===== src/rtl/serial_compare_ctrl.sv =====
// Serial MSB-first unsigned compare through one external 1-bit slice; SERIAL_CMP_EARLY_EXIT_EN ends on first differing bit.
// Latency: accept on edge k, out_valid after edge k+WIDTH (or k+first-diff-position with early exit).
// Backpressure: one compare in flight; in_ready low from accept until the result is taken with out_ready.
module serial_compare_ctrl #(
    parameter int WIDTH = 8
) (
    input  logic                       clk,
    input  logic                       rst,
    input  logic                       in_valid,
    output logic                       in_ready,
    input  logic [WIDTH-1:0]           in_a,
    input  logic [WIDTH-1:0]           in_b,
    output logic                       cmp_a,
    output logic                       cmp_b,
    input  logic                       cmp_lt,
    input  logic                       cmp_eq,
    output logic                       out_valid,
    input  logic                       out_ready,
    output logic                       out_lt,
    output logic                       out_eq,
    output logic                       out_gt,
    output logic [$clog2(WIDTH+1)-1:0] out_cycles
);
    localparam int CW = $clog2(WIDTH + 1);

    typedef enum logic [1:0] {
        IDLE = 2'd0,
        RUN  = 2'd1,
        DONE = 2'd2
    } state_t;

    state_t           state;
    logic [WIDTH-1:0] sh_a;
    logic [WIDTH-1:0] sh_b;
    logic [CW-1:0]    cnt;
    logic             decided;
    logic             dec_lt;

    logic differ;
    logic last;
    logic lt_now;
    logic gt_now;
    logic eq_now;

    // cmp_a/cmp_b are held in registers, so the slice outputs are valid within the same cycle
    assign differ = ~cmp_eq & ~decided;
`ifdef SERIAL_CMP_EARLY_EXIT_EN
    assign last   = (cnt == CW'(1)) | differ;
`else
    assign last   = (cnt == CW'(1));
`endif
    assign lt_now = decided ? dec_lt  : (differ & cmp_lt);
    assign gt_now = decided ? ~dec_lt : (differ & ~cmp_lt);
    assign eq_now = ~decided & ~differ;

    always_ff @(posedge clk or posedge rst) begin
        if (rst) begin
            state      <= IDLE;
            in_ready   <= 1'b1;
            out_valid  <= 1'b0;
            out_lt     <= 1'b0;
            out_eq     <= 1'b0;
            out_gt     <= 1'b0;
            out_cycles <= '0;
            cmp_a      <= 1'b0;
            cmp_b      <= 1'b0;
            sh_a       <= '0;
            sh_b       <= '0;
            cnt        <= '0;
            decided    <= 1'b0;
            dec_lt     <= 1'b0;
        end else begin
            case (state)
                IDLE: begin
                    if (in_valid) begin
                        // MSB goes straight to the slice; the rest waits in the shift regs
                        cmp_a      <= in_a[WIDTH-1];
                        cmp_b      <= in_b[WIDTH-1];
                        sh_a       <= in_a << 1;
                        sh_b       <= in_b << 1;
                        cnt        <= CW'(WIDTH);
                        decided    <= 1'b0;
                        dec_lt     <= 1'b0;
                        out_lt     <= 1'b0;
                        out_eq     <= 1'b0;
                        out_gt     <= 1'b0;
                        out_cycles <= '0;
                        in_ready   <= 1'b0;
                        state      <= RUN;
                    end
                end
                RUN: begin
                    sh_a       <= sh_a << 1;
                    sh_b       <= sh_b << 1;
                    cnt        <= cnt - CW'(1);
                    out_cycles <= out_cycles + CW'(1);
                    if (differ) begin
                        decided <= 1'b1;
                        dec_lt  <= cmp_lt;
                    end
                    if (last) begin
                        cmp_a     <= 1'b0;
                        cmp_b     <= 1'b0;
                        cnt       <= '0;
                        out_lt    <= lt_now;
                        out_eq    <= eq_now;
                        out_gt    <= gt_now;
                        out_valid <= 1'b1;
                        state     <= DONE;
                    end else begin
                        cmp_a <= sh_a[WIDTH-1];
                        cmp_b <= sh_b[WIDTH-1];
                    end
                end
                DONE: begin
                    if (out_ready) begin
                        out_valid <= 1'b0;
                        in_ready  <= 1'b1;
                        state     <= IDLE;
                    end
                end
                default: begin
                    out_valid <= 1'b0;
                    in_ready  <= 1'b1;
                    cmp_a     <= 1'b0;
                    cmp_b     <= 1'b0;
                    state     <= IDLE;
                end
            endcase
        end
    end
endmodule


===== config.mk =====
export PLATFORM = ihp-sg13g2
export DESIGN_NAME = serial_compare_ctrl
export DESIGN_NICKNAME = d
export VERILOG_FILES = /design/src/rtl/serial_compare_ctrl.sv
export SDC_FILE = /design/constraint.sdc
export NUM_CORES = 1
export LEC_CHECK = 0
export ABC_AREA = 1
export BUFFER_PORTS_ARGS = -buffer_cell sg13g2_buf_2
export CORE_MARGIN = 18
export CORE_UTILIZATION = 26
export CTS_BUF_LIST = sg13g2_buf_4
export DETAILED_ROUTE_END_ITERATION = 8
export MAX_ROUTING_LAYER = Metal4
export PLACE_DENSITY = 0.5
export SYNTH_ARGS = -nofsm -noshare
export SYNTH_HDL_FRONTEND = slang
export SYNTH_SLANG_ARGS = --single-unit

===== constraint.sdc =====
create_clock -name clk -period 0.9 [get_ports clk]
set_input_delay 0.09 -clock clk [delete_from_list [all_inputs] [get_ports clk]]
set_output_delay 0.09 -clock clk [all_outputs]
set_load 0.05 [all_outputs]

Word level (Yosys, flattened, before mapping). Index checks and enable logic that the tools add are counted.

Output and inout bits: 11. Register bits after elaboration: 35. Bits of input ports: 22. Word-level logic and storage cells: 81.

Add/sub/neg operators: 2. Reduce and logical (&&, ||, !) cells: 9. Equality and inequality tests: 7. Bitwise gates (word level): 12. Multiplexer cells: 37.

Operators with widths (count): case mux 8 bit (2 select lines) (2); two-way mux 8 bit (2); case mux 4 bit (2 select lines) (2); two-way mux 1 bit (15); AND reduction 3 bit (5); two-way mux 4 bit (3); case mux 1 bit (3 select lines) (4); case mux 1 bit (2 select lines) (5); != test 2 bit, second input constant (4); inverter 1 bit (8); two-way mux 2 bit (3); case mux 2 bit (3 select lines) (1); adder 4 x 1 -> 4 bit, second input constant (1); AND 1 bit (4); == test 4 x 1 -> 1 bit, second input constant (1); AND reduction 2 bit (2); subtractor 4 x 1 -> 4 bit, second input constant (1); == test 2 x 1 -> 1 bit, second input constant (1); == test 2 bit, second input constant (1); zero test 2 bit (1); nonzero test 2 bit (1).

Longest topological paths before layout. Gate-level depths: netlist (run 1).

Depth after elaboration: 6. Gate-level depth with buffers: 7. Gate-level depth less buffers: 7.

Worst setup path before layout (run 1). OpenSTA, ideal clock, no wires.

Path kind: reg2reg. Start point: reg state[0]. End point: reg sh_a[3]. Period minus slack after synthesis: 0.837 ns. Buffers on the path: 1. Setup time: 0.125 ns. Data required time: 0.775 ns. Cell stages (with the launch flop): 6. Setup slack: 0.063 ns. Arrival: 0.713 ns. Path through: dfrbpq_1 o21ai_1 inv_4 buf_4 nor2_1 a21oi_1.

Word-level cells in the longest chain between the ends: 3. Elaborated cells on any way between the ends: 6. Classes of those cells: eq/ne (2); mux (1); reduce/logical (3).

Ends and longest elaborated chain: from (decl) (line 32) `state_t state;`; from (signal assigned) (line 58) `state <= IDLE;`; from (signal assigned) (line 89) `state <= RUN;`; from (signal assigned) (line 109) `state <= DONE;`; == test 2 x 1 -> 1 bit or zero test 2 bit (tied branches) (line 73) `case (state)`; nonzero test 2 bit (no source line) or != test 2 bit (tied branches); AND reduction 2 bit (no source line); to (signal assigned) (line 79) `sh_a <= in_a << 1;`; to (signal assigned) (line 93) `sh_a <= sh_a << 1;`; to (decl) (line 33) `logic [WIDTH-1:0] sh_a;`.

Several ways; a longest one is shown, not always the timed one. A chain may end at the register's enable or synchronous reset.

Final worst setup path (run 1).
Start point: reg state[0]. End point: reg out_lt.

Word-level cells in the longest chain between the ends: 3. Elaborated cells on any way between the ends: 7. Classes of those cells: eq/ne (3); mux (1); reduce/logical (3).

Ends and longest elaborated chain: == test 2 x 1 -> 1 bit or zero test 2 bit (tied branches) (line 73); != test 2 bit (no source line) or nonzero test 2 bit (tied branches); AND reduction 3 bit (no source line); to (signal assigned) (line 105) `out_lt <= lt_now;`; to (decl) (line 19) `output logic out_lt,`.

Several ways; a longest one is shown, not always the timed one.

==> reports/metrics.yaml, run 1 <==
finalNonFillerCells: 256
post_drt_via_cell_ratio: 5.34
holdCritPathClass: "input port to flop"
h-tree-depth: 3
slew_violations: 0
worstSetupPathType: "flop to flop"
metal2Wirelength_mm: 2.71
vdd_drop_max_uv: 24900
synth_area_leaders: "dfrbpq_1 56%, nand2_1 8.2%, a21oi_1 7.8%"
leakage_nw: 458
synth_seq_cells: 33
max_cap_viol_count: 0
synth_top_area_frac: 0.556
slew_headroom: 0.907
globalRouteTotalUtil: 0.0553
drt_iter0_markers: 47
synth_nets: 209
cts_tree: "done"
synth.cell_area_um2: 2910
final_nets: 273
ys.flop_type: "dfrbpq_1"
grt_max_degree: 9
dr.pass1.iters: 4
min_period_over_period: 0.948
area_growth_pct: 24.5
clkLatencyLatePin_ps: 220
finalSetupViolCount: 0
postSynthCellCount: 187
yosysTopAreaCell: "dfrbpq_1"
ant_nets: 0
grt_pass1_wl_mm: 8.67
hold_buffers: 0
cts_buffer_depth: 2
drive_gt1_frac: 0.254
avgRoutedWirePerCell_um: 21.3
vias: 1366
numCtsBuffers: 9
antenna_found_initial: 0
drcViolationCount: 0
place.gp.congestion: 0.612
route.metal3.wl_mm: 2.74
tightest_slew_ps: 234
die-area_um2: 20100
outcome: "finished clean"
portBuffers: 32
die_h_um: 142
dp.cells: 236
avgSynthCellArea_um2: 15.5
hold-worst-slack_ps: 34.0
worstPathArrival_ps: 960
max_freq_mhz: 1170
grt_pass1_vias: 1519
clk_pin_slew_ps: 40
io_pins: 33
dr_wl_metal4_um: 9
final.min_clock_period_ps: 853
ys_top_cells_by_count: "33 x dfrbpq_1, 33 x nand2_1, 28 x nor2_1, 25 x a21oi_1, 22 x o21ai_1"
crit_fanout: 7
fin_util: 0.337
overflow: 0
ys_types: 17
rsz0062_at_grt: "true"
cts-root-buf: "buf_4"
critPathCaptureType: "flop"
coreArea_um2: 10700
drt-total-wl_mm: 5.45
initial_core_util: 0.271
drv_fanout: 0
finalClockSkew_ps: 3.60
powerDensity_nw_per_um2: 1740
nWellTaps: 0
num_rows: 27
final-hold-violation-count: 0
clock_sinks: 33
hpwl_mm: 4.16
cp.required_ps: 1010
ys_warn_count: 1
die_w_um: 142
critPathLaunchType: "flop"
dp_worst_setup_slack_ps: 12.7
synth_seq_area_share: 0.556
diodes: 0
setup_slack_ps: 46.8
## cell usage in the layout, fill, tap and decap left out, drive strengths merged
| cell type | netlist | final |
|---|---|---|
| nand2b | 13 | 13 |
| nor3 | 2 | 2 |
| nand3 | 5 | 5 |
| inv | 15 | 22 |
| nor2 | 29 | 29 |
| o21ai | 22 | 22 |
| buf | 6 | 68 |
| dfrbpq | 33 | 33 |
| nand2 | 35 | 35 |
| a21oi | 26 | 26 |
| nand4 | 1 | 1 |
## routing by layer
layer	track usage	up-vias	share of wire
Metal5	-	-	0
Metal4	0	0	0.0017
Metal3	0.0774	6	0.50
Metal2	0.0818	588	0.50
Metal1	-	772	-
## area by class of cell
class,instances,area [um^2]
clock inverters,7,38.1
inverters,15,87.1
fillers,737,7110
flip-flops and latches,33,1620
multi-input cells,133,1120
repair buffers,59,626
clock buffers,9,131
## critical path: stages (launching register included)
cell      delay (ps)
dfrbpq_2         210
inv_1             60
nor2_2           150
buf_8            130
nand2_1           50
nand2_1           50
nand2_1           60
nand2_1           30
## kinds of logic after synthesis
kind of cell / Yosys count / synth area share
AO/OA/AOI/OAI: 48 / 0.152
buffers and inverters: 21 / 0.0624
AND/OR/NAND/NOR: 85 / 0.230
flip-flops: 33 / 0.556
## sequential cells by signal, indices dropped and copies added (netlist names), 2 cells and up
name / flops
out_cycles: 4
sh_a: 7
sh_b: 7
cnt: 4
state: 2
## power breakdown
part | internal [W] | switching [W] | total [W]
clock network | 0.000389 | 0.000374 | 0.000764
logic | 0.000960 | 0.00139 | 0.00235
registers | 0.00292 | 0.000248 | 0.00317
total | 0.00427 | 0.00201 | 0.00628
## stage by stage
step,area (um^2),total power (W),setup TNS (ps)
final,3620,0.00628,0
after global routing,3620,0.00669,-96.8
after CTS,3560,0.00624,0
after detailed placement,3390,0.00546,0
after global placement,3390,0.00546,0
after floorplan,2910,0.00468,0
## final timing paths
check                                                 end  depth (start not counted)  slack [ps]                  from
min in group asynchronous       out_cycles[3]$_DFFE_PP0P_                          2         110                   rst
worst min-delay path                  sh_b[1]$_DFFE_PP0P_                          3          30               in_b[0]
worst max register to register         out_lt$_DFFE_PP0P_                          7          50  state[0]$_DFFE_PP0P_
max in group asynchronous            in_ready$_DFFE_PP1P_                          3         490                   rst
worst max-delay path                   out_lt$_DFFE_PP0P_                          7          50  state[0]$_DFFE_PP0P_
worst min register to register         out_eq$_DFFE_PP0P_                          2         290    out_eq$_DFFE_PP0P_
## timing repair
action / CTS / global route
endpoints found under the setup margin: 0 / 27
setup buffers: 0 / 4
gates resized for setup: 0 / 8
(Power assumes the default switching activity.)
==> run 2: changes to the inputs <==
--- a/config.mk
+++ b/config.mk
@@ -7,12 +7,13 @@
 export LEC_CHECK = 0
 export ABC_AREA = 1
 export BUFFER_PORTS_ARGS = -buffer_cell sg13g2_buf_2
+export CORE_ASPECT_RATIO = 1.1
 export CORE_MARGIN = 18
 export CORE_UTILIZATION = 26
 export CTS_BUF_LIST = sg13g2_buf_4
 export DETAILED_ROUTE_END_ITERATION = 8
 export MAX_ROUTING_LAYER = Metal4
-export PLACE_DENSITY = 0.5
+export PLACE_DENSITY = 0.49
 export SYNTH_ARGS = -nofsm -noshare
 export SYNTH_HDL_FRONTEND = slang
 export SYNTH_SLANG_ARGS = --single-unit
==> constraint.sdc (replaced) <==
create_clock -name clk -period 0.95 [get_ports clk]
set_input_delay 0.095 -clock clk [delete_from_list [all_inputs] [get_ports clk]]
set_output_delay 0.095 -clock clk [all_outputs]
set_load 0.05 [all_outputs]
==> run 2 against run 1 <==
Cell area is 1.8% lower. Combinational power is 11% lower. Clock-buffer cell count unchanged. Critical path depth unchanged. Critical path type unchanged. Critical endpoint is now sh_a[2]$_DFFE_PP0P_. Largest cell class unchanged.
==> reports/metrics.yaml, run 2 (synthesis gave the netlist of run 1 again) <==
outcome: "finished clean"
h-tree-depth: 3
tightest_slew_ps: 219
globalRouteTotalUtil: 0.0555
cp.required_ps: 1060
drv_fanout: 0
place.gp.congestion: 0.597
mostFrequentLayoutCell: "buf_2"
clkLatencyLatePin_ps: 230
max_freq_mhz: 1160
post_drt_via_cell_ratio: 5.38
worstSetupPathType: "flop to flop"
cts_tree: "done"
final_area_um2: 3550
io_pins: 33
final-hold-violation-count: 0
final_nets: 276
drcViolationCount: 0
clock_sinks: 33
powerDensity_nw_per_um2: 1640
critPathLaunchType: "flop"
worstPathArrival_ps: 970
slew_violations: 0
diodes: 0
die_h_um: 147
leakage_nw: 480
drt-total-wl_mm: 5.33
grt_pass1_wl_mm: 8.55
overflow: 0
tns_ps: 0
holdCritPathClass: "input port to flop"
die_w_um: 137
hpwl_mm: 4.08
final.min_clock_period_ps: 861
drt_iter0_markers: 60
rsz0062_at_grt: "false"
cts-root-buf: "buf_4"
dr.pass1.iters: 4
num_rows: 29
final_cell_mix: "38 x buf_2, 31 x nand2_1, 31 x dfrbpq_1, 28 x nor2_1, 25 x a21oi_1"
area_growth_pct: 22.2
critPathCaptureType: "flop"
cts_buffer_depth: 2
numCtsBuffers: 9
finalClockSkew_ps: 5.57
portBuffers: 32
place_area_um2: 3310
finalSetupViolCount: 0
slew_headroom: 0.913
clk_pin_slew_ps: 40
reg_top3: "sh_a x7, sh_b x7"
initial_core_util: 0.264
antenna_found_initial: 0
vdd_drop_max_uv: 10100
grt_pass1_vias: 1481
vias: 1394
min_period_over_period: 0.907
nWellTaps: 0
grt_max_degree: 9
max_cap_viol_count: 0
avgRoutedWirePerCell_um: 20.6
ant_nets: 0
die-area_um2: 20100
crit_fanout: 8
drive_gt1_frac: 0.232
coreArea_um2: 11000
run 2: cell count changes in the layout (fill, tap and decap cells not counted), sizes merged:
cell | before | now
buf | 68 | 71
run 2: final cells by class:
type                    count  area [um^2]
clock inverters             7         38.1
clock buffers               9          131
inverters                  15         88.9
multi-input cells         133         1120
fillers                   742         7440
flip-flops and latches     33         1620
repair buffers             62          559
run 2: where the power goes:
group	internal, W	total, W	switching, W
Combinational	0.000791	0.00210	0.00131
Clock	0.000369	0.000723	0.000354
Sequential	0.00277	0.00300	0.000231
Total	0.00393	0.00582	0.00189
run 2: worst paths after layout:
path	from	end	slack, ps	cells past startpoint
worst max-delay path	state[0]$_DFFE_PP0P_	sh_a[2]$_DFFE_PP0P_	90	7
worst min-delay path	in_a[0]	sh_a[1]$_DFFE_PP0P_	30	3
worst max register to register	state[0]$_DFFE_PP0P_	sh_a[2]$_DFFE_PP0P_	90	7
worst min register to register	out_valid$_DFFE_PP0P_	out_valid$_DFFE_PP0P_	290	2
max in group asynchronous	rst	sh_a[5]$_DFFE_PP0P_	530	3
min in group asynchronous	rst	cnt[3]$_DFFE_PP0P_	310	3
run 2: timing repair:
action | 4_1_cts | 5_1_grt
resized for setup | 0 | 6
setup buffers | 0 | 7
hold buffers | 0 | 0
hold endpoints to repair | 0 | 0
endpoints found under the setup margin | 0 | 29
run 2: per-stage QoR:
stage	util	power, W	hold WS [ps]	setup WS (ps)	instances
3_3_place_gp	0.301	0.00504	262	31.1	236
4_1_cts	0.317	0.00577	17.5	16.6	252
2_1_floorplan	-	0.00444	194	75.3	187
6_report	0.323	0.00582	29.9	88.8	259
3_5_place_dp	0.301	0.00503	265	20.1	236
5_1_grt	0.323	0.00623	4.45	0.430	259
run 2: worst max-delay path: stages, from the launching register on:
cell	delay, ps
dfrbpq_2	200
inv_1	50
nor2_2	90
buf_4	130
buf_8	80
nand2_1	50
o21ai_1	50
a21oi_1	70
run 2: metal layers:
| metal | share of wire | GRT usage | wire (um) | vias to the layer above |
|---|---|---|---|---|
| Metal1 | - | - | - | 780 |
| Metal2 | 0.52 | 0.0906 | 2770 | 606 |
| Metal3 | 0.47 | 0.0703 | 2530 | 8 |
| Metal4 | 0.0053 | 0 | 28 | 0 |
| Metal5 | 0 | - | 0 | - |
==> run 3: changes to the inputs <==
--- a/config.mk
+++ b/config.mk
@@ -14,6 +14,7 @@
 export DETAILED_ROUTE_END_ITERATION = 8
 export MAX_ROUTING_LAYER = Metal4
 export PLACE_DENSITY = 0.49
+export SETUP_SLACK_MARGIN = 0.15
 export SYNTH_ARGS = -nofsm -noshare
 export SYNTH_HDL_FRONTEND = slang
 export SYNTH_SLANG_ARGS = --single-unit
==> run 3 against run 2 <==
Via count grew 2.1%. Clock skew shrank 2.5 ps. Clock power is essentially flat. Register-to-register slack is essentially flat. Largest cell class unchanged. Fmax grew 0.32%. Cell area grew 11%. Clock-buffer cell count is the same.
==> reports/metrics.yaml, run 3 (synthesis gave the netlist of run 1 again) <==
coreArea_um2: 11000
place.gp.congestion: 0.602
ant_nets: 0
grt_pass1_vias: 1565
die-area_um2: 20100
final.min_clock_period_ps: 859
timing.reg2reg.worst_path_depth: 6
overflow: 0
seq_area_um2: 1620
num_rows: 29
cts_buffer_depth: 2
max_freq_mhz: 1160
drcViolationCount: 0
fillCellCount: 731
dp_worst_setup_slack_ps: 29.5
clk_pin_slew_ps: 40
grt_max_degree: 9
grt_pass1_wl_mm: 9.22
mostFrequentLayoutCell: "buf_2"
numCtsBuffers: 9
outcome: "finished clean"
cp.required_ps: 1060
holdCritPathClass: "input port to flop"
tightest_slew_ps: 201
cts-root-buf: "buf_4"
clock_sinks: 33
worstPathArrival_ps: 970
nWellTaps: 0
leakage_nw: 461
drive_gt1_frac: 0.354
vdd_drop_max_uv: 12100
post_drt_via_cell_ratio: 5.25
cts_tree: "done"
max_cap_viol_count: 0
route.metal3.wl_mm: 2.55
drt_iter0_markers: 45
dr_wl_metal4_um: 43
io_pins: 33
hold_depth: 3
die_h_um: 147
clkLatencyLatePin_ps: 220
setup_slack_ps: 91.5
drt-total-wl_mm: 5.65
finalClockSkew_ps: 3.11
powerDensity_nw_per_um2: 1670
diodes: 0
h-tree-depth: 3
worstSetupPathType: "flop to flop"
multiInputGateArea_um2: 1180
vias: 1423
reg_top3: "sh_a x7, sh_b x7"
finalSetupViolCount: 0
tns_ps: 0
final_nets: 288
critPathCaptureType: "flop"
rsz0062_at_grt: "true"
critPathLaunchType: "flop"
final-hold-violation-count: 0
metal2Wirelength_mm: 3.06
antenna_found_initial: 0
portBuffers: 32
die_w_um: 137
drv_fanout: 0
dr.pass1.iters: 4
area_growth_pct: 36.1
hold_buffers: 0
avgRoutedWirePerCell_um: 20.8
final_cell_mix: "41 x buf_2, 30 x dfrbpq_1, 28 x nand2_1, 23 x a21oi_1, 22 x o21ai_1"
slew_violations: 0
min_period_over_period: 0.904
crit_fanout: 7
globalRouteTotalUtil: 0.0581
initial_core_util: 0.264
hold-worst-slack_ps: 38.2
hpwl_mm: 4.10
slew_headroom: 0.920
-- run 3: changes by cell type in the layout (fill, tap and decap cells not counted), moves of 3 or more --
cell     change
buf_2        +3
buf_8       +12
nand2_1      -3
nor2_2      +11
nor2_1      -11
buf_1        -4
nand2_2      +3
-- run 3: worst max-delay path, cell delays in order (launching register included) --
cell and delay (ps):
dfrbpq_2 200, o21ai_1 180, inv_4 90, buf_8 100
buf_2 80, a21oi_2 60, nor2_2 40
-- run 3: report_power, final --
| group | internal [W] | switching, W |
|---|---|---|
| combinational | 0.00137 | 0.00149 |
| clock | 0.000369 | 0.000355 |
| sequential | 0.00277 | 0.000242 |
| total | 0.00451 | 0.00208 |
-- run 3: area by class of cell --
class | count | share of cell area
timing repair buffer | 74 | 0.224
sequential | 33 | 0.410
clock buffer | 9 | 0.0330
clock inverter | 7 | 0.00963
inverter | 15 | 0.0243
multi-input combinational | 133 | 0.299
-- run 3: repair_timing --
action,CTS,global route
pin swaps,3,4
gates resized for setup,25,19
setup buffers,12,7
endpoints found under the setup margin,31,31
-- run 3: stage by stage --
step	cell area, um^2	instances	total power (W)	util
4_1_cts	3810	264	0.00640	0.346
2_1_floorplan	2940	187	0.00451	-
3_3_place_gp	3340	236	0.00507	0.304
3_5_place_dp	3340	236	0.00508	0.304
6_report	3960	271	0.00659	0.360
5_1_grt	3960	271	0.00702	0.360
-- run 3: routing by layer --
metal | global-route usage | vias to the layer above | share of wire
Metal5 | - | - | 0
Metal3 | 0.0662 | 12 | 0.45
Metal4 | 0 | 0 | 0.0076
Metal1 | - | 800 | -
Metal2 | 0.105 | 611 | 0.54
-- run 3: path summary, 6_finish.rpt --
kind | endpoint | slack [ps] | startpoint
hold reg to reg | in_ready$_DFFE_PP1P_ | 290 | in_ready$_DFFE_PP1P_
hold / removal | sh_b[1]$_DFFE_PP0P_ | 40 | in_b[0]
setup reg to reg | out_cycles[1]$_DFFE_PP0P_ | 90 | state[0]$_DFFE_PP0P_
min in group asynchronous | sh_a[1]$_DFFE_PP0P_ | 140 | rst
setup / recovery | out_cycles[1]$_DFFE_PP0P_ | 90 | state[0]$_DFFE_PP0P_
max in group asynchronous | sh_a[7]$_DFFE_PP0P_ | 600 | rst
